## src/rtl/hash_mem_interface_seg_if.sv

```systemverilog
// Core-side bundle between the multi-segment RAM front end and the SHAKE256 core.
// It carries the message stream (front end -> core), the message/digest lengths,
// and the digest stream (core -> front end).
//   master : front end (drives message, lengths, digest ready)
//   slave  : SHAKE256 core (drives message ready, digest data/valid)
interface hash_mem_interface_seg_if #(
  parameter int IO_WIDTH = 32,
  parameter int LEN_W    = 32
);
  logic [IO_WIDTH-1:0] hash_in;
  logic                hash_in_valid;
  logic                hash_in_last;
  logic                hash_in_ready;
  logic [LEN_W-1:0]    hash_in_len;
  logic [LEN_W-1:0]    hash_out_len;
  logic [IO_WIDTH-1:0] hash_out;
  logic                hash_out_valid;
  logic                hash_out_ready;

  modport master (
    output hash_in, hash_in_valid, hash_in_last, hash_in_len, hash_out_len, hash_out_ready,
    input  hash_in_ready, hash_out, hash_out_valid
  );

  modport slave (
    input  hash_in, hash_in_valid, hash_in_last, hash_in_len, hash_out_len, hash_out_ready,
    output hash_in_ready, hash_out, hash_out_valid
  );
endinterface

```

## src/rtl/hash_mem_interface_seg.sv

```systemverilog
// Multi-segment RAM-to-SHAKE256 front end.
// Gathers the message from up to NUM_SEG RAM regions, streams it to the core with
// ready/valid, then forwards the digest to the consumer truncated to the requested
// length. The last word of each stream has its unused upper bits forced to zero.
// Optional build macro HASH_MEM_DOMAIN_SEP_EN adds port i_dsep, sent as the first
// message word (counted in the message length).
// Ports:
//   clk, rst (async, active low)
//   i_start, i_seg_base, i_seg_len, i_output_length : job setup (sampled in IDLE)
//   o_rd_en, o_addr, i_data_in                      : RAM read port (RD_LATENCY cycles)
//   core                                            : message/digest streams to the core
//   o_data_out, o_data_out_valid, i_data_out_ready  : digest stream to consumer
//   o_busy, o_done                                  : status
//
// state   | meaning
// S_IDLE  | waiting for i_start
// S_LOAD  | job parameters latched, segment walk initialised
// S_READ  | issuing RAM reads segment by segment
// S_DRAIN | all reads issued, emptying FIFO to the core
// S_EMPTY | empty message: one zero word with last=1
// S_OUT   | forwarding digest words to the consumer
// S_DONE  | o_done pulse
module hash_mem_interface_seg #(
  parameter int IO_WIDTH      = 32,
  parameter int MAX_RAM_DEPTH = 64,
  parameter int NUM_SEG       = 2,
  parameter int RD_LATENCY    = 1,
  parameter int LEN_W         = 32,
  localparam int ADDR_W       = $clog2(MAX_RAM_DEPTH)
) (
  input  logic                      clk,
  input  logic                      rst,
  input  logic                      i_start,
  input  logic [NUM_SEG*ADDR_W-1:0] i_seg_base,
  input  logic [NUM_SEG*LEN_W-1:0]  i_seg_len,
  input  logic [LEN_W-1:0]          i_output_length,
  output logic                      o_rd_en,
  output logic [ADDR_W-1:0]         o_addr,
  input  logic [IO_WIDTH-1:0]       i_data_in,
  hash_mem_interface_seg_if.master  core,
  output logic [IO_WIDTH-1:0]       o_data_out,
  output logic                      o_data_out_valid,
  input  logic                      i_data_out_ready,
`ifdef HASH_MEM_DOMAIN_SEP_EN
  input  logic [IO_WIDTH-1:0]       i_dsep,
`endif
  output logic                      o_busy,
  output logic                      o_done
);

  localparam int FIFO_D = RD_LATENCY + 1;
  localparam int PTR_W  = $clog2(FIFO_D);
  localparam int OCC_W  = PTR_W + 1;
  localparam int SEG_W  = (NUM_SEG > 1) ? $clog2(NUM_SEG) : 1;
`ifdef HASH_MEM_DOMAIN_SEP_EN
  localparam logic [LEN_W-1:0] DSEP_BITS = LEN_W'(IO_WIDTH);
`else
  localparam logic [LEN_W-1:0] DSEP_BITS = '0;
`endif

  typedef enum logic [2:0] {
    S_IDLE, S_LOAD, S_READ, S_DRAIN, S_EMPTY, S_OUT, S_DONE
  } state_t;

  function automatic logic [LEN_W-1:0] ceil_words(input logic [LEN_W-1:0] bits);
    logic [LEN_W:0] t;
    t = {1'b0, bits} + (LEN_W+1)'(IO_WIDTH - 1);
    t = t / (LEN_W+1)'(IO_WIDTH);
    return t[LEN_W-1:0];
  endfunction

  // Keeps the low (bits mod IO_WIDTH) bits; all ones when the remainder is zero.
  function automatic logic [IO_WIDTH-1:0] tail_mask(input logic [LEN_W-1:0] bits);
    logic [LEN_W-1:0]    rem;
    logic [IO_WIDTH-1:0] m;
    rem = bits % LEN_W'(IO_WIDTH);
    for (int i = 0; i < IO_WIDTH; i++) m[i] = (rem == '0) || (LEN_W'(i) < rem);
    return m;
  endfunction

  state_t                    state_q, state_d;
  logic [NUM_SEG*ADDR_W-1:0] base_q, base_d;
  logic [NUM_SEG*LEN_W-1:0]  len_q, len_d;
  logic [LEN_W-1:0]          out_len_q, out_len_d;
  logic [LEN_W-1:0]          total_q, total_d;
  logic [LEN_W-1:0]          msg_words_q, msg_words_d;
  logic [LEN_W-1:0]          out_words_q, out_words_d;
  logic [SEG_W-1:0]          seg_q, seg_d;
  logic [LEN_W-1:0]          word_idx_q, word_idx_d;
  logic [ADDR_W-1:0]         addr_q, addr_d;
  logic [LEN_W-1:0]          msg_cnt_q, msg_cnt_d;
  logic [LEN_W-1:0]          out_cnt_q, out_cnt_d;
  logic [RD_LATENCY-1:0]     pipe_q, pipe_d;
  logic [IO_WIDTH-1:0]       fifo_mem_q [FIFO_D];
  logic [IO_WIDTH-1:0]       fifo_mem_d [FIFO_D];
  logic [PTR_W-1:0]          wr_ptr_q, wr_ptr_d;
  logic [PTR_W-1:0]          rd_ptr_q, rd_ptr_d;
  logic [OCC_W-1:0]          occ_q, occ_d;
`ifdef HASH_MEM_DOMAIN_SEP_EN
  logic [IO_WIDTH-1:0]       dsep_q, dsep_d;
`endif

  logic [LEN_W-1:0]    len_sum;
  logic [LEN_W-1:0]    cur_len;
  logic [LEN_W-1:0]    cur_words;
  logic                seg_last;
  logic [ADDR_W-1:0]   next_base;
  logic [ADDR_W-1:0]   addr_inc;
  int                  outstanding;
  logic                msg_valid, msg_last, msg_hs, fifo_pop;
  logic [IO_WIDTH-1:0] msg_data;
  logic                out_act, out_last, out_hs;
  logic                issue, advance, push;
  logic [IO_WIDTH-1:0] push_data;

  always_comb begin
    len_sum = '0;
    for (int k = 0; k < NUM_SEG; k++) len_sum = len_sum + i_seg_len[k*LEN_W +: LEN_W];
  end

  always_comb begin
    cur_len   = len_q[int'(seg_q)*LEN_W +: LEN_W];
    cur_words = ceil_words(cur_len);
    seg_last  = (seg_q == SEG_W'(NUM_SEG - 1));
    next_base = seg_last ? '0 : base_q[(int'(seg_q) + 1)*ADDR_W +: ADDR_W];
    addr_inc  = (addr_q == ADDR_W'(MAX_RAM_DEPTH - 1)) ? '0 : addr_q + ADDR_W'(1);
  end

  // Reads in flight, counted against FIFO space so backpressure never drops a word.
  always_comb begin
    outstanding = 0;
    for (int i = 0; i < RD_LATENCY; i++) outstanding += int'(pipe_q[i]);
  end

  always_comb begin
    msg_valid = 1'b0;
    msg_last  = 1'b0;
    msg_data  = '0;
    case (state_q)
      S_READ, S_DRAIN: begin
        msg_valid = (occ_q != '0);
        msg_last  = msg_valid && (msg_cnt_q == msg_words_q - LEN_W'(1));
        if (msg_valid)
          msg_data = fifo_mem_q[rd_ptr_q] & (msg_last ? tail_mask(total_q) : '1);
      end
      S_EMPTY: begin
        msg_valid = 1'b1;
        msg_last  = 1'b1;
      end
      default: ;
    endcase
    msg_hs   = msg_valid && core.hash_in_ready;
    fifo_pop = msg_hs && (state_q != S_EMPTY);
  end

  always_comb begin
    out_act  = (state_q == S_OUT);
    out_last = (out_cnt_q == out_words_q - LEN_W'(1));
    out_hs   = out_act && core.hash_out_valid && i_data_out_ready;
  end

  always_comb begin
    state_d     = state_q;
    base_d      = base_q;
    len_d       = len_q;
    out_len_d   = out_len_q;
    total_d     = total_q;
    msg_words_d = msg_words_q;
    out_words_d = out_words_q;
    seg_d       = seg_q;
    word_idx_d  = word_idx_q;
    addr_d      = addr_q;
    msg_cnt_d   = msg_cnt_q;
    out_cnt_d   = out_cnt_q;
    fifo_mem_d  = fifo_mem_q;
    wr_ptr_d    = wr_ptr_q;
    rd_ptr_d    = rd_ptr_q;
    issue       = 1'b0;
    advance     = 1'b0;
    push        = pipe_q[RD_LATENCY-1];
    push_data   = i_data_in;
`ifdef HASH_MEM_DOMAIN_SEP_EN
    dsep_d      = dsep_q;
    if (state_q == S_LOAD) begin
      push      = 1'b1;
      push_data = dsep_q;
    end
`endif

    case (state_q)
      S_IDLE: begin
        if (i_start) begin
          state_d     = S_LOAD;
          base_d      = i_seg_base;
          len_d       = i_seg_len;
          out_len_d   = i_output_length;
          total_d     = len_sum + DSEP_BITS;
          msg_words_d = ceil_words(len_sum + DSEP_BITS);
          out_words_d = ceil_words(i_output_length);
`ifdef HASH_MEM_DOMAIN_SEP_EN
          dsep_d      = i_dsep;
`endif
        end
      end
      S_LOAD: begin
        seg_d      = '0;
        word_idx_d = '0;
        addr_d     = base_q[ADDR_W-1:0];
        msg_cnt_d  = '0;
        out_cnt_d  = '0;
        state_d    = (total_q == '0) ? S_EMPTY : S_READ;
      end
      S_READ: begin
        if (cur_words == '0) begin
          advance = 1'b1;
        end else if ((int'(occ_q) + outstanding - int'(fifo_pop)) < FIFO_D) begin
          issue = 1'b1;
          if (word_idx_q == cur_words - LEN_W'(1)) begin
            advance = 1'b1;
          end else begin
            word_idx_d = word_idx_q + LEN_W'(1);
            addr_d     = addr_inc;
          end
        end
        if (advance) begin
          if (seg_last) begin
            state_d = S_DRAIN;
          end else begin
            seg_d      = seg_q + SEG_W'(1);
            word_idx_d = '0;
            addr_d     = next_base;
          end
        end
      end
      S_DRAIN, S_EMPTY: ;
      S_OUT: begin
        if (out_hs) begin
          out_cnt_d = out_cnt_q + LEN_W'(1);
          if (out_last) state_d = S_DONE;
        end
      end
      S_DONE:  state_d = S_IDLE;
      default: state_d = S_IDLE;
    endcase

    // The final message handshake ends the message phase from whichever state it occurs in.
    if (msg_hs) begin
      msg_cnt_d = msg_cnt_q + LEN_W'(1);
      if (msg_last) state_d = (out_words_q == '0) ? S_DONE : S_OUT;
    end

    if (push) begin
      fifo_mem_d[wr_ptr_q] = push_data;
      wr_ptr_d = (wr_ptr_q == PTR_W'(FIFO_D - 1)) ? '0 : wr_ptr_q + PTR_W'(1);
    end
    if (fifo_pop) rd_ptr_d = (rd_ptr_q == PTR_W'(FIFO_D - 1)) ? '0 : rd_ptr_q + PTR_W'(1);
    occ_d = occ_q + OCC_W'(push) - OCC_W'(fifo_pop);

    pipe_d[0] = issue;
    for (int i = 1; i < RD_LATENCY; i++) pipe_d[i] = pipe_q[i-1];
  end

  always_ff @(posedge clk or negedge rst) begin
    if (!rst) begin
      state_q     <= S_IDLE;
      base_q      <= '0;
      len_q       <= '0;
      out_len_q   <= '0;
      total_q     <= '0;
      msg_words_q <= '0;
      out_words_q <= '0;
      seg_q       <= '0;
      word_idx_q  <= '0;
      addr_q      <= '0;
      msg_cnt_q   <= '0;
      out_cnt_q   <= '0;
      pipe_q      <= '0;
      for (int i = 0; i < FIFO_D; i++) fifo_mem_q[i] <= '0;
      wr_ptr_q    <= '0;
      rd_ptr_q    <= '0;
      occ_q       <= '0;
`ifdef HASH_MEM_DOMAIN_SEP_EN
      dsep_q      <= '0;
`endif
    end else begin
      state_q     <= state_d;
      base_q      <= base_d;
      len_q       <= len_d;
      out_len_q   <= out_len_d;
      total_q     <= total_d;
      msg_words_q <= msg_words_d;
      out_words_q <= out_words_d;
      seg_q       <= seg_d;
      word_idx_q  <= word_idx_d;
      addr_q      <= addr_d;
      msg_cnt_q   <= msg_cnt_d;
      out_cnt_q   <= out_cnt_d;
      pipe_q      <= pipe_d;
      fifo_mem_q  <= fifo_mem_d;
      wr_ptr_q    <= wr_ptr_d;
      rd_ptr_q    <= rd_ptr_d;
      occ_q       <= occ_d;
`ifdef HASH_MEM_DOMAIN_SEP_EN
      dsep_q      <= dsep_d;
`endif
    end
  end

  assign o_rd_en             = issue;
  assign o_addr              = addr_q;
  assign core.hash_in        = msg_data;
  assign core.hash_in_valid  = msg_valid;
  assign core.hash_in_last   = msg_last;
  assign core.hash_in_len    = total_q;
  assign core.hash_out_len   = out_len_q;
  assign core.hash_out_ready = out_act && i_data_out_ready;
  assign o_data_out_valid    = out_act && core.hash_out_valid;
  assign o_data_out          = (out_act && core.hash_out_valid)
                               ? (core.hash_out & (out_last ? tail_mask(out_len_q) : '1)) : '0;
  assign o_busy              = (state_q != S_IDLE);
  assign o_done              = (state_q == S_DONE);

endmodule
```

## src/flat_wrapper.sv

```systemverilog
// flat-port wrapper written by rule: the top's interface ports become plain ports
module hash_mem_interface_seg_flat 
#(
  parameter int IO_WIDTH      = 32,
  parameter int MAX_RAM_DEPTH = 64,
  parameter int NUM_SEG       = 2,
  parameter int RD_LATENCY    = 1,
  parameter int LEN_W         = 32,
  localparam int ADDR_W       = $clog2(MAX_RAM_DEPTH)
)
  (clk, rst, i_start, i_seg_base, i_seg_len, i_output_length, o_rd_en, o_addr, i_data_in, o_data_out, o_data_out_valid, i_data_out_ready, o_busy, o_done, core_hash_in, core_hash_in_valid, core_hash_in_last, core_hash_in_len, core_hash_out_len, core_hash_out_ready, core_hash_in_ready, core_hash_out, core_hash_out_valid);
  hash_mem_interface_seg_if #(.IO_WIDTH(IO_WIDTH), .LEN_W(LEN_W)) core_i ();
  input  logic clk;
  input  logic rst;
  input  logic i_start;
  input  logic [NUM_SEG*ADDR_W-1:0] i_seg_base;
  input  logic [NUM_SEG*LEN_W-1:0] i_seg_len;
  input  logic [LEN_W-1:0] i_output_length;
  output logic o_rd_en;
  output logic [ADDR_W-1:0] o_addr;
  input  logic [IO_WIDTH-1:0] i_data_in;
  output logic [IO_WIDTH-1:0] o_data_out;
  output logic o_data_out_valid;
  input  logic i_data_out_ready;
  output logic o_busy;
  output logic o_done;
  output wire logic [$bits(core_i.hash_in)-1:0] core_hash_in;
  output wire logic [$bits(core_i.hash_in_valid)-1:0] core_hash_in_valid;
  output wire logic [$bits(core_i.hash_in_last)-1:0] core_hash_in_last;
  output wire logic [$bits(core_i.hash_in_len)-1:0] core_hash_in_len;
  output wire logic [$bits(core_i.hash_out_len)-1:0] core_hash_out_len;
  output wire logic [$bits(core_i.hash_out_ready)-1:0] core_hash_out_ready;
  input wire logic [$bits(core_i.hash_in_ready)-1:0] core_hash_in_ready;
  input wire logic [$bits(core_i.hash_out)-1:0] core_hash_out;
  input wire logic [$bits(core_i.hash_out_valid)-1:0] core_hash_out_valid;
  assign core_hash_in = core_i.hash_in;
  assign core_hash_in_valid = core_i.hash_in_valid;
  assign core_hash_in_last = core_i.hash_in_last;
  assign core_hash_in_len = core_i.hash_in_len;
  assign core_hash_out_len = core_i.hash_out_len;
  assign core_hash_out_ready = core_i.hash_out_ready;
  assign core_i.hash_in_ready = core_hash_in_ready;
  assign core_i.hash_out = core_hash_out;
  assign core_i.hash_out_valid = core_hash_out_valid;
  hash_mem_interface_seg #(.IO_WIDTH(IO_WIDTH), .MAX_RAM_DEPTH(MAX_RAM_DEPTH), .NUM_SEG(NUM_SEG), .RD_LATENCY(RD_LATENCY), .LEN_W(LEN_W)) u_core (.clk(clk), .rst(rst), .i_start(i_start), .i_seg_base(i_seg_base), .i_seg_len(i_seg_len), .i_output_length(i_output_length), .o_rd_en(o_rd_en), .o_addr(o_addr), .i_data_in(i_data_in), .core(core_i), .o_data_out(o_data_out), .o_data_out_valid(o_data_out_valid), .i_data_out_ready(i_data_out_ready), .o_busy(o_busy), .o_done(o_done));
endmodule
```

## config.mk

```make
export PLATFORM = ihp-sg13g2
export DESIGN_NAME = hash_mem_interface_seg_flat
export DESIGN_NICKNAME = d
export VERILOG_FILES = /design/src/rtl/hash_mem_interface_seg_if.sv /design/src/rtl/hash_mem_interface_seg.sv /design/src/flat_wrapper.sv
export SDC_FILE = /design/constraint.sdc
export NUM_CORES = 1
export LEC_CHECK = 0
export BUFFER_PORTS_ARGS = -buffer_cell sg13g2_buf_2
export CAP_MARGIN = 20
export CORE_MARGIN = 20
export CORE_UTILIZATION = 35
export DETAILED_ROUTE_END_ITERATION = 8
export PLACE_DENSITY = 0.5
export SLEW_MARGIN = 5
export SYNTH_ARGS = -nofsm -noshare
export SYNTH_HDL_FRONTEND = slang
export SYNTH_SLANG_ARGS = --single-unit
```

## constraint.sdc

```tcl
create_clock -name clk -period 3.4 [get_ports clk]
set_input_delay 0.17 -clock clk [delete_from_list [all_inputs] [get_ports clk]]
set_output_delay 0.17 -clock clk [all_outputs]
set_load 0.02 [all_outputs]
```

## ihp-sg13g2_excerpts/config.mk

```make
# Excerpt of ihp-sg13g2/config.mk
# A value set with ?= is a default, which the design's own settings replace.
export DONT_USE_CELLS += \
sg13g2_lgcp_1 \
sg13g2_sighold \
sg13g2_slgcp_1 \
sg13g2_dfrbp_2
export IO_PLACER_V ?= Metal2
export IO_PLACER_H ?= Metal3
export MIN_ROUTING_LAYER    ?= Metal2
export MAX_ROUTING_LAYER    ?= Metal5
```

## ihp-sg13g2_excerpts/tech.lef

```lef
# Excerpt of ihp-sg13g2/lef/sg13g2_tech.lef
LAYER Metal2
  TYPE ROUTING ;
  DIRECTION VERTICAL ;
  PITCH 0.48 ;
  WIDTH 0.20 ;
END Metal2
LAYER Metal3
  TYPE ROUTING ;
  DIRECTION HORIZONTAL ;
  PITCH 0.42 ;
  WIDTH 0.20 ;
END Metal3
LAYER Metal4
  TYPE ROUTING ;
  DIRECTION VERTICAL ;
  PITCH 0.48 ;
  WIDTH 0.20 ;
END Metal4
LAYER Metal5
  TYPE ROUTING ;
  DIRECTION HORIZONTAL ;
  PITCH 0.42 ;
  WIDTH 0.20 ;
END Metal5
# Excerpt of ihp-sg13g2/lef/sg13g2_stdcell.lef
SITE CoreSite
  CLASS CORE ;
  SIZE 0.48 BY 3.78 ;
END CoreSite
```

## ihp-sg13g2_excerpts/setRC.tcl

```tcl
# Excerpt of ihp-sg13g2/setRC.tcl
# Resistance in kohm and capacitance in pF, per um of wire. Final timing uses extracted values instead.
set_layer_rc -layer Metal2 -resistance 2.53519E-03 -capacitance 1.69121E-04
set_layer_rc -layer Metal3 -resistance 1.54329E-03 -capacitance 1.82832E-04
set_layer_rc -layer Metal4 -resistance 6.31424E-04 -capacitance 1.66454E-04
set_layer_rc -layer Metal5 -resistance 6.84051E-04 -capacitance 8.57431E-05
set_wire_rc -signal -resistance 2.07259E-03 -capacitance 1.73072E-04
set_wire_rc -clock -resistance 2.48603E-03 -capacitance 1.44812E-04
```

## ihp-sg13g2_excerpts/cells.lib

```liberty
/* Parts of the Liberty data used for synthesis and timing (excerpt, values as in the source). It
   holds, for a selection of cell families, the type with the most total area after synthesis of the
   first run. Some cells of the worst setup path after layout of the first run are included. Some of
   that path's arcs have their delay table, in full. The other tables are samples, cut to their
   first index points. Other cells, attributes and tables are omitted. */
/* ihp-sg13g2/lib/sg13g2_stdcell_typ_1p20V_25C.lib */
library (sg13g2_stdcell_typ_1p20V_25C) {
  delay_model : table_lookup;
  capacitive_load_unit (1,pf);
  leakage_power_unit : "1pW";
  time_unit : "1ns";
  voltage_unit : "1V";
  nom_temperature : 25;
  nom_voltage : 1.2;
  operating_conditions (sg13g2_stdcell_typ_1p20V_25C) {
    process : 1;
    temperature : 25;
    voltage : 1.2;
  }
  power_lut_template (POWER_7x7ds1) {
    variable_1 : input_transition_time;
    variable_2 : total_output_net_capacitance;
  }
  lu_table_template (TIMING_DELAY_7x7ds1) {
    variable_1 : input_net_transition;
    variable_2 : total_output_net_capacitance;
  }
  power_lut_template (passive_POWER_7x1ds1) {
    variable_1 : input_transition_time;
  }
  cell (sg13g2_buf_1) {
    area : 7.2576;
    cell_leakage_power : 110.317;
    pin (X) {
      direction : "output";
      function : "A";
      timing () {
        related_pin : "A";
        timing_sense : positive_unate;
        timing_type : combinational;
        cell_rise (TIMING_DELAY_7x7ds1) {
          index_1 ("0.0186, 0.0966, 0.174, 0.3294, 0.6408, 1.263, 2.5074");
          index_2 ("0.001, 0.0234, 0.039, 0.0648, 0.108, 0.18, 0.3");
          values ( \
            "0.0497009, 0.115315, 0.158891, 0.230819, 0.350969, 0.551218, 0.884669", \
            "0.0829743, 0.149228, 0.192875, 0.26469, 0.385024, 0.585176, 0.91895", \
            "0.103788, 0.170779, 0.214343, 0.286279, 0.406452, 0.606907, 0.940268", \
            "0.132908, 0.202704, 0.246186, 0.317797, 0.437829, 0.63809, 0.971759", \
            "0.172056, 0.249008, 0.292117, 0.363637, 0.483223, 0.683356, 1.01661", \
            "0.224761, 0.315172, 0.358203, 0.429152, 0.5489, 0.747993, 1.08054", \
            "0.295565, 0.406667, 0.45348, 0.525325, 0.64542, 0.845755, 1.1786" \
          );
        }
      }
    }
    pin (A) {
      direction : "input";
      capacitance : 0.00226339;
      rise_capacitance : 0.00229273;
      fall_capacitance : 0.00223405;
    }
  }
  cell (sg13g2_dfrbpq_1) {
    area : 48.9888;
    cell_leakage_power : 510.516;
    pin (Q) {
      direction : "output";
      function : "IQ";
    }
    pin (CLK) {
      direction : "input";
      capacitance : 0.00276968;
      rise_capacitance : 0.00296935;
      fall_capacitance : 0.00253673;
      internal_power () {
        rise_power (passive_POWER_7x1ds1) {
          index_1 ("0.0186, 0.0966, 0.174");
          values ( \
            "0.0110468, 0.0106605, 0.0106869" \
          );
        }
      }
    }
    pin (D) {
      direction : "input";
      capacitance : 0.00141962;
      rise_capacitance : 0.00140953;
      fall_capacitance : 0.00142972;
    }
    pin (RESET_B) {
      direction : "input";
      capacitance : 0.00508666;
      rise_capacitance : 0.00509659;
      fall_capacitance : 0.00507838;
    }
    ff (IQ,IQN) {
      clear : "RESET_B'";
      clocked_on : "CLK";
      next_state : "D";
    }
  }
  cell (sg13g2_mux2_1) {
    area : 18.144;
    cell_leakage_power : 246.339;
    pin (X) {
      direction : "output";
      function : "(!S*A0)+(S*A1)";
      internal_power () {
        related_pin : "S";
        rise_power (POWER_7x7ds1) {
          index_1 ("0.0186, 0.0966, 0.174");
          index_2 ("0.001, 0.0234");
          values ( \
            "0.00907677, 0.00945737", \
            "0.00898543, 0.00934673", \
            "0.00895423, 0.00924473" \
          );
        }
      }
    }
    pin (A0) {
      direction : "input";
      capacitance : 0.00278055;
      rise_capacitance : 0.00282301;
      fall_capacitance : 0.00273808;
    }
    pin (A1) {
      direction : "input";
      capacitance : 0.00288461;
      rise_capacitance : 0.0029269;
      fall_capacitance : 0.00284232;
    }
    pin (S) {
      direction : "input";
      capacitance : 0.00505031;
      rise_capacitance : 0.00509659;
      fall_capacitance : 0.00500403;
    }
  }
  cell (sg13g2_nand2_1) {
    area : 7.2576;
    cell_leakage_power : 81.2456;
    pin (Y) {
      direction : "output";
      function : "!(A*B)";
    }
    pin (A) {
      direction : "input";
      capacitance : 0.00288593;
      rise_capacitance : 0.00292764;
      fall_capacitance : 0.00284422;
    }
    pin (B) {
      direction : "input";
      capacitance : 0.00297812;
      rise_capacitance : 0.00309603;
      fall_capacitance : 0.0028602;
    }
  }
  cell (sg13g2_nand4_1) {
    area : 10.8864;
    pin (Y) {
      direction : "output";
      function : "!(A*B*C*D)";
      timing () {
        related_pin : "C";
        timing_sense : negative_unate;
        timing_type : combinational;
        cell_fall (TIMING_DELAY_7x7ds1) {
          index_1 ("0.0186, 0.0966, 0.174, 0.3294, 0.6408, 1.263, 2.5074");
          index_2 ("0.001, 0.0234, 0.039, 0.0648, 0.108, 0.18, 0.3");
          values ( \
            "0.0791897, 0.257114, 0.379621, 0.581898, 0.920276, 1.48483, 2.42468", \
            "0.10484, 0.287102, 0.410026, 0.612881, 0.951772, 1.51633, 2.45636", \
            "0.122763, 0.31317, 0.436788, 0.639716, 0.978718, 1.5433, 2.48382", \
            "0.149237, 0.359991, 0.487556, 0.692292, 1.03187, 1.59691, 2.53813", \
            "0.184844, 0.43981, 0.57861, 0.793643, 1.13878, 1.70466, 2.64554", \
            "0.231357, 0.56474, 0.728882, 0.968928, 1.3381, 1.91894, 2.86522", \
            "0.305536, 0.750595, 0.96008, 1.24848, 1.67121, 2.30329, 3.28792" \
          );
        }
      }
    }
    pin (A) {
      direction : "input";
      capacitance : 0.00287103;
      rise_capacitance : 0.00290247;
      fall_capacitance : 0.00283958;
    }
    pin (B) {
      direction : "input";
      capacitance : 0.00301034;
      rise_capacitance : 0.00310698;
      fall_capacitance : 0.00291369;
    }
    pin (C) {
      direction : "input";
      capacitance : 0.00302907;
      rise_capacitance : 0.00313842;
      fall_capacitance : 0.00291972;
    }
    pin (D) {
      direction : "input";
      capacitance : 0.00299934;
      rise_capacitance : 0.00312127;
      fall_capacitance : 0.00287742;
    }
  }
  cell (sg13g2_o21ai_1) {
    area : 9.072;
    cell_leakage_power : 126.64;
    pin (Y) {
      direction : "output";
      function : "!((A1+A2)*B1)";
    }
    pin (A1) {
      direction : "input";
      capacitance : 0.00337155;
      rise_capacitance : 0.00346418;
      fall_capacitance : 0.00327892;
    }
    pin (A2) {
      direction : "input";
      capacitance : 0.0033406;
      rise_capacitance : 0.00352754;
      fall_capacitance : 0.00315366;
    }
    pin (B1) {
      direction : "input";
      capacitance : 0.00320963;
      rise_capacitance : 0.00329962;
      fall_capacitance : 0.00311964;
    }
  }
  cell (sg13g2_or2_1) {
    area : 9.072;
    pin (X) {
      direction : "output";
      function : "(A+B)";
      timing () {
        related_pin : "A";
        timing_sense : positive_unate;
        timing_type : combinational;
        cell_fall (TIMING_DELAY_7x7ds1) {
          index_1 ("0.0186, 0.0966, 0.174, 0.3294, 0.6408, 1.263, 2.5074");
          index_2 ("0.001, 0.0234, 0.039, 0.0648, 0.108, 0.18, 0.3");
          values ( \
            "0.0927283, 0.157376, 0.193404, 0.251186, 0.347438, 0.507274, 0.773598", \
            "0.122088, 0.187558, 0.223618, 0.281505, 0.377676, 0.537585, 0.803749", \
            "0.142595, 0.209748, 0.246085, 0.304107, 0.400403, 0.56034, 0.826462", \
            "0.172335, 0.242905, 0.279786, 0.338107, 0.434607, 0.594686, 0.861024", \
            "0.213307, 0.291009, 0.328787, 0.387454, 0.484162, 0.64445, 0.910705", \
            "0.26711, 0.357022, 0.396859, 0.456482, 0.553222, 0.713341, 0.979829", \
            "0.336375, 0.446058, 0.490839, 0.553883, 0.653295, 0.813734, 1.08136" \
          );
        }
      }
    }
    pin (A) {
      direction : "input";
      capacitance : 0.00246875;
      rise_capacitance : 0.0024593;
      fall_capacitance : 0.00247819;
    }
    pin (B) {
      direction : "input";
      capacitance : 0.00229712;
      rise_capacitance : 0.00234896;
      fall_capacitance : 0.00224527;
    }
  }
}
```

The excerpt's cells in the synthesized netlist of the first run
{ "synth_cell_usage": {"columns": ["lib_cell", "n", "total_area_um2"], "rows": [
  ["dfrbpq_1", 371, 18174.8],
  ["mux2_1", 248, 4499.7],
  ["o21ai_1", 285, 2585.5],
  ["buf_1", 299, 2170.0],
  ["nand2_1", 289, 2097.4],
  ["nand4_1", 45, 489.9],
  ["or2_1", 33, 299.4],
  ["other types (29)", 1330, 13926.1],
  ["total", 2900, 44242.9]
]} }

Slew, load and delay along the final worst setup path of the first run
Extracted parasitics: loads include the wires, and delays are computed at the effective capacitance, not at the whole load.
{ "layout_launch": {"path_type": "reg-to-reg", "launch_clk_at_ns": 0.2885} }
{ "layout_path_arcs": {"columns": ["lib_cell", "arc", "edge_in_out", "wire_delay_in_ns", "input_transition_ns", "load_cap_pF", "cell_delay_ns", "t_out_ns"], "rows": [
  ["dfrbpq_1", "CLK to Q", "rise to rise", 0.0000, 0.0252, 0.0204, 0.2158, 0.5043],
  ["buf_2", "A to X", "rise to rise", 0.0002, 0.0901, 0.0344, 0.1419, 0.6464],
  ["buf_8", "A to X", "rise to rise", 0.0004, 0.0800, 0.0476, 0.1036, 0.7505],
  ["buf_2", "A to X", "rise to rise", 0.0010, 0.0380, 0.0395, 0.1244, 0.8759],
  ["buf_2", "A to X", "rise to rise", 0.0004, 0.0893, 0.0473, 0.1616, 1.0378],
  ["mux2_1", "S to X", "rise to fall", 0.0002, 0.1032, 0.0274, 0.2487, 1.2868],
  ["or2_1", "A to X", "fall to fall", 0.0004, 0.1018, 0.0100, 0.1497, 1.4370],
  ["nor4_2", "D to Y", "fall to rise", 0.0000, 0.0476, 0.0272, 0.2301, 1.6672],
  ["nand4_1", "C to Y", "rise to fall", 0.0004, 0.2768, 0.0187, 0.3014, 1.9690],
  ["mux2_1", "S to X", "fall to fall", 0.0003, 0.2496, 0.0043, 0.1873, 2.1566],
  ["mux2_1", "A0 to X", "fall to fall", 0.0000, 0.0396, 0.0064, 0.1237, 2.2804],
  ["and4_1", "A to X", "fall to fall", 0.0000, 0.0443, 0.0039, 0.0828, 2.3632],
  ["and3_1", "C to X", "fall to fall", 0.0000, 0.0270, 0.0114, 0.1006, 2.4639],
  ["buf_2", "A to X", "fall to fall", 0.0001, 0.0463, 0.0255, 0.1069, 2.5709],
  ["nor4_2", "D to Y", "fall to rise", 0.0003, 0.0512, 0.0416, 0.3182, 2.8894],
  ["buf_1", "A to X", "rise to rise", 0.0012, 0.3954, 0.0178, 0.1946, 3.0852],
  ["a21oi_1", "A2 to Y", "rise to fall", 0.0002, 0.0862, 0.0037, 0.0810, 3.1664],
  ["o21ai_1", "A2 to Y", "fall to rise", 0.0000, 0.0636, 0.0052, 0.1059, 3.2724],
  ["o21ai_1", "B1 to Y", "rise to fall", 0.0000, 0.0960, 0.0025, 0.0586, 3.3310]
]} }
{ "layout_path_end": {"t_arrival_ns": 3.3310, "t_required_ns": 3.5682, "slack_ns": 0.2372} }

==> results of run 1 <==
==> power groups by stage <==
stage	sequential (W)	clock, W	combinational, W
final	0.00908	0.00384	0.00588
after global routing	0.00926	0.00404	0.00647
after CTS	0.00911	0.00388	0.00590
after detailed placement	0.00915	0	0.00587
after global placement	0.00912	0	0.00579
after floorplan	0.00888	0	0.00418
==> logic make-up after synthesis <==
logic type / count (synthesis) / synth area share (%)
compound gates: 550 / 12.2
buf+inv: 468 / 8.28
xor+xnor: 209 / 6.86
simple gates: 1054 / 21.4
flops: 371 / 41.1
mux: 248 / 10.2
==> cell type report <==
type | instances | area share, %
Inverter | 84 | 0.937
Sequential cell | 371 | 37.3
Timing Repair Buffer | 587 | 10.3
Multi-Input combinational cell | 2061 | 46.1
Clock buffer | 58 | 5.39
==> placed cells by master (no fill, tap or decap), types with 7 or more instances in the layout <==
cell,n
nor4_1,35
mux2_1,248
nor2b_1,67
xor2_1,77
nor2_1,164
nand3b_1,16
a21o_1,48
or3_1,10
nand2b_1,38
inv_1,84
and4_1,18
nor3_2,7
a22oi_1,33
a21oi_1,151
nor4_2,19
a221oi_1,29
nand3_1,104
buf_16,58
xnor2_1,132
and2_1,76
nand4_1,45
buf_1,235
or4_1,9
nor3_1,83
dfrbpq_1,371
or2_1,33
buf_2,337
and3_1,28
o21ai_1,285
nand2_1,289
==> routing by layer <==
layer | global-route usage, % | vias up | routed length (µm)
Metal5 | 0 | - | 6
Metal4 | 0.0593 | 2 | 1940
Metal3 | 14.9 | 340 | 50700
Metal2 | 19.9 | 9771 | 53200
Metal1 | - | 10612 | -
==> through the flow <==
stage / utilization [%] / hold WS, ps / std cells
floorplan: - / 259 / 2900
global placement: 36.7 / 271 / 3074
detailed placement: 36.7 / 274 / 3074
CTS: 38.9 / 2.41 / 3140
global route: 39.1 / 5.66 / 3161
finish: 39.1 / 71.6 / 3161
==> worst max-delay path, cell delays in order, from the launching register on <==
cell and delay, ps:
dfrbpq_1 220, buf_2 140, buf_8 100, buf_2 120, buf_2 160, mux2_1 250
or2_1 150, nor4_2 230, nand4_1 300, mux2_1 190, mux2_1 120, and4_1 80
and3_1 100, buf_2 110, nor4_2 320, buf_1 190, a21oi_1 80, o21ai_1 110
o21ai_1 60
==> what timing repair did <==
item,4_1_cts,5_1_grt
setup endpoints to repair,28,77
gates resized for setup,2,13
hold endpoints to repair,6,0
setup buffers,2,21
hold buffers,6,0
pin swaps,2,12
==> state kept, by name, summed over array words and instances (netlist names) <==
name,count
u_core.fifo_mem_q,64
u_core.len_q,64
u_core.core.hash_in_len,32
u_core.core.hash_out_len,32
u_core.msg_cnt_q,32
u_core.out_cnt_q,32
u_core.word_idx_q,32
u_core.msg_words_q,28
u_core.out_words_q,28
u_core.base_q,12
u_core.o_addr,6
u_core.state_q,3
u_core.occ_q,2
u_core.pipe_q,1
u_core.rd_ptr_q,1
u_core.seg_last,1
u_core.wr_ptr_q,1
==> worst paths after layout <==
| kind | endpoint | slack [ps] |
|---|---|---|
| worst max-delay path | u_core.word_idx_q[17]$_DFFE_PN0P_ | 240 |
| min in group asynchronous | u_core.len_q[26]$_DFFE_PN0P_ | 150 |
| worst max register to register | u_core.word_idx_q[17]$_DFFE_PN0P_ | 240 |
| worst min register to register | u_core.wr_ptr_q$_DFFE_PN0P_ | 280 |
| worst min-delay path | u_core.fifo_mem_q[41]$_DFFE_PN0P_ | 70 |
| max in group asynchronous | u_core.msg_words_q[26]$_DFFE_PN0P_ | 2080 |
==> impl_metrics.ini, run 1 <==
[placement]
post-place-ws_ps = 51.8
dpl.hpwl_mm = 86.1
place_area_um2 = 45800
gp_congestion = 0.545
port_buffers = 318

[power_and_ir_drop]
intPower_w = 0.0134
p_per_area_nw_per_um2 = 385
total_power_w = 0.0188
p_leak_nw = 5020
power_frac_seq_pct = 48.3
pwr-share-comb_pct = 31.3
clkPwrFrac_pct = 20.4
p_sw_w = 0.00542
swShare_pct = 28.8
irDropWorstVdd_mv = 6.08

[logic_synthesis]
synth_top_area_cell = dfrbpq_1
synth-main-ff-cell = dfrbpq_1
yosysMostFrequentCell = dfrbpq_1
synthTopCellsByCount = dfrbpq_1 (371), buf_1 (299), nand2_1 (289)
avgSynthCellArea_um2 = 15.3
synth.top_cell.area_share_pct = 41.1
synthDistinctLibCells = 36
syn-num-nets = 3078
synthCells = 2900
netlist_area_um2 = 44200
yosys_warnings = 1
ys_seq_elements = 371
ys_seq_area_share_pct = 41.1
synth.area.top_cells = dfrbpq_1 (41%), mux2_1 (10%), o21ai_1 (5.8%), buf_1 (4.9%), nand2_1 (4.7%)

[floorplan]
die_h_um = 396
coreArea_um2 = 125000
initial_core_util_pct = 35.4
tap_cells = 0
dieArea_um2 = 156000
core.rowCount = 93
boundaryPins = 319
die_x_um = 396

[critical_path]
crit_path_end_kind = flop
startpoint = u_core.seg_last$_DFFE_PN0P_
arrival_ps = 3330
reg2reg_depth = 18
path_max_fanout = 8
path_class = flop to flop
r2r_start = u_core.seg_last$_DFFE_PN0P_
start_kind = flop
required_ps = 3570

[cts]
clkLatencyLatePin_ps = 290
max-clock-path-buffers = 3
clkSlewWorstSetupHoldPaths_ps = 30
cts_tree = done
cts_made_buffers = 56
ctsRootBufferMaster = buf_16
cts_max_level = 3
cts_sinks = 371

[timing]
setup_viol = 0
final.setup.tns_ps = 0
tightest_slew_ps = 498
final-max-slew-violation-count = 0
maxSlewHeadroom_pct = 80.2
drv_fanout = 0
fmax_ghz = 0.316
setup_ws_ps = 237
clock_skew_ps = 10.1
final.period_utilization_pct = 93.0
rsz0062_at_grt = false
hold_viol = 0
finalCriticalPeriod_ps = 3160

[layout]
regArea_um2 = 18200
finalInstanceArea_um2 = 48800
multi_input_area_um2 = 22500
final_layout_size_suffix_gt1_share_pct = 14.1
area_growth_syn_to_layout_pct = 10.3
nets = 3339
diodes = 0
nFillCells = 7861

[detailed_routing]
dr.pass1.iters = 5
routedWlPerCell_um = 33.5
drcViolationCount = 0
via_per_inst = 6.56
ant_nets = 0
drt_iter0_drc = 1003
wirelength_mm = 106
vias = 20725

[global_routing]
grt_pass1_wl_mm = 158
grt_max_degree = 9
antenna_found_initial = 0
gr-total-overflow = 0
grt_pass1_vias = 21533
grt_usage_pct = 8.62

[worst_hold_path]
hold_class = input pin to flop
hold_depth = 2
hp-start = i_data_in[9]

[status]
status = completed

[run]
drv_cap = 0
(Power assumes the default switching activity.)
==> run 2: changes to the inputs <==
==> constraint.sdc (replaced) <==
create_clock -name clk -period 3.4 [get_ports clk]
set_input_delay 0.34 -clock clk [delete_from_list [all_inputs] [get_ports clk]]
set_output_delay 0.34 -clock clk [all_outputs]
set_load 0.02 [all_outputs]
==> impl_metrics.ini, run 2 (synthesis gave the netlist of run 1 again) <==
[layout]
top_regs = u_core.fifo_mem_q: 64 flops, u_core.len_q: 64 flops
final_common_cell = dfrbpq_1
layout_common_cells = dfrbpq_1 (369), buf_2 (339), nand2_1 (289)
diodes = 0
final_layout_size_suffix_gt1_share_pct = 14.5
area_growth_syn_to_layout_pct = 10.4
nets = 3346

[placement]
gp_congestion = 0.547
port_buffers = 318
dpl.hpwl_mm = 86.6

[floorplan]
tap_cells = 0
die_h_um = 396
die_x_um = 396
core.rowCount = 93
coreArea_um2 = 125000
initial_core_util_pct = 35.4
boundaryPins = 319
dieArea_um2 = 156000

[timing]
tightest_slew_ps = 517
clock_skew_ps = 13.5
maxSlewHeadroom_pct = 79.4
drv_fanout = 0
setup_viol = 0
fmax_ghz = 0.319
whs_ps = 212
final.setup.tns_ps = 0
finalCriticalPeriod_ps = 3130
rsz0062_at_grt = false
final.period_utilization_pct = 92.1
hold_viol = 0
final-max-slew-violation-count = 0

[global_routing]
antenna_found_initial = 0
grt_pass1_vias = 21416
gr-total-overflow = 0
grt_usage_pct = 8.68
grt_pass1_wl_mm = 158
grt_max_degree = 9

[critical_path]
start_kind = flop
required_ps = 3060
cp_cell_sequence = nor4_2 > nand4_1 > buf_2 > nor4_2 > nand3_1 > or4_1 > nor3_2 > and2_1 > mux2_1 > nor4_2 > nand2_2 > nor2b_2 > nor2b_2 > nand2b_1 > nor2_1 > buf_2
path_max_fanout = 5
path_class = flop to primary output
arrival_ps = 2790
crit_slowest_cell = or4_1
crit_path_end_kind = primary output
path_common_cell = nor4_2
slowest_delay_ps = 260

[detailed_routing]
ant_nets = 0
routedWlPerCell_um = 33.7
drt_iter0_drc = 941
wirelength_mm = 107
dr.pass1.iters = 5
via_per_inst = 6.55
drcViolationCount = 0
vias = 20743

[worst_hold_path]
hold_class = input pin to flop

[cts]
cts_tree = done
max-clock-path-buffers = 3
cts_made_buffers = 56
ctsHoldBuffers = 0
ctsRootBufferMaster = buf_16
cts_max_level = 3
clkLatencyLatePin_ps = 300
clkSlewWorstSetupHoldPaths_ps = 20
cts_sinks = 371

[run]
drv_cap = 0

[power_and_ir_drop]
p_leak_nw = 5000
p_per_area_nw_per_um2 = 386
irDropWorstVdd_mv = 7.02

[status]
status = completed
-- run 2: changes by cell type in the layout (fill, tap and decap cells not counted), moves of 2 or more --
cell | previous run | this run
buf_2 | 337 | 339
nor2b_1 | 67 | 65
buf_1 | 235 | 246
dfrbpq_2 | 0 | 2
dfrbpq_1 | 371 | 369
dlygate4sd3_1 | 6 | 0
nor2b_2 | 3 | 5
and2_2 | 1 | 3
and2_1 | 76 | 74
-- run 2: power by group --
group | total [W] | switching [W] | internal [W]
sequential | 0.00910 | 0.000898 | 0.00820
clock | 0.00386 | 0.00137 | 0.00248
combinational | 0.00592 | 0.00321 | 0.00271
total | 0.0189 | 0.00548 | 0.0134
-- run 2: worst paths after layout --
path,slack (ps),to,cells past startpoint,start
max in group asynchronous,1940,u_core.fifo_mem_q[36]$_DFFE_PN0P_,6,rst
min,210,u_core.base_q[8]$_DFFE_PN0P_,3,i_seg_base[8]
min reg2reg,280,u_core.word_idx_q[30]$_DFFE_PN0P_,2,u_core.word_idx_q[30]$_DFFE_PN0P_
max,270,core_hash_in[23],16,u_core.msg_words_q[2]$_DFFE_PN0P_
min in group asynchronous,480,u_core.len_q[14]$_DFFE_PN0P_,2,rst
max reg2reg,320,u_core.word_idx_q[24]$_DFFE_PN0P_,20,u_core.seg_last$_DFFE_PN0P_
-- run 2: routing by layer --
layer,vias up,global-route usage [%],wire (µm)
Metal1,10610,-,-
Metal4,7,0.0727,1990
Metal2,9764,20.0,53400
Metal5,-,0,45
Metal3,362,15.0,51200
-- run 2: metrics by stage --
stage	cell area (µm²)	total power (W)	cells	worst slack (ps)	util, %
after detailed placement	45900	0.0151	3086	59.5	36.7
after CTS	48600	0.0190	3149	21.0	38.9
after global placement	45900	0.0149	3086	99.9	36.7
final	48800	0.0189	3168	269	39.1
after global routing	48800	0.0198	3168	8.36	39.1
after floorplan	44200	0.0131	2900	615	-
-- run 2: worst max-delay path: cells and delay by family (launching register included) --
kind	cells	cell delay (ps)
muxes	1	200
DFF	1	210
buffers and inverters	2	220
and+or+nand+nor	13	1880
-- run 2: final cells by class --
class / instances / area [µm²]
fill: 7873 / 76000
multi-input combinational: 2061 / 22500
sequential: 371 / 18200
timing repair buffer: 594 / 5040
clock buffer: 58 / 2630
inverter: 84 / 457
-- run 2: what timing repair did --
item,in CTS,in global routing
endpoints found under the hold margin,0,0
setup buffers,5,19
pin swaps,4,17
gates cloned,0,0
endpoints found under the setup margin,58,91
gates resized for setup,5,23
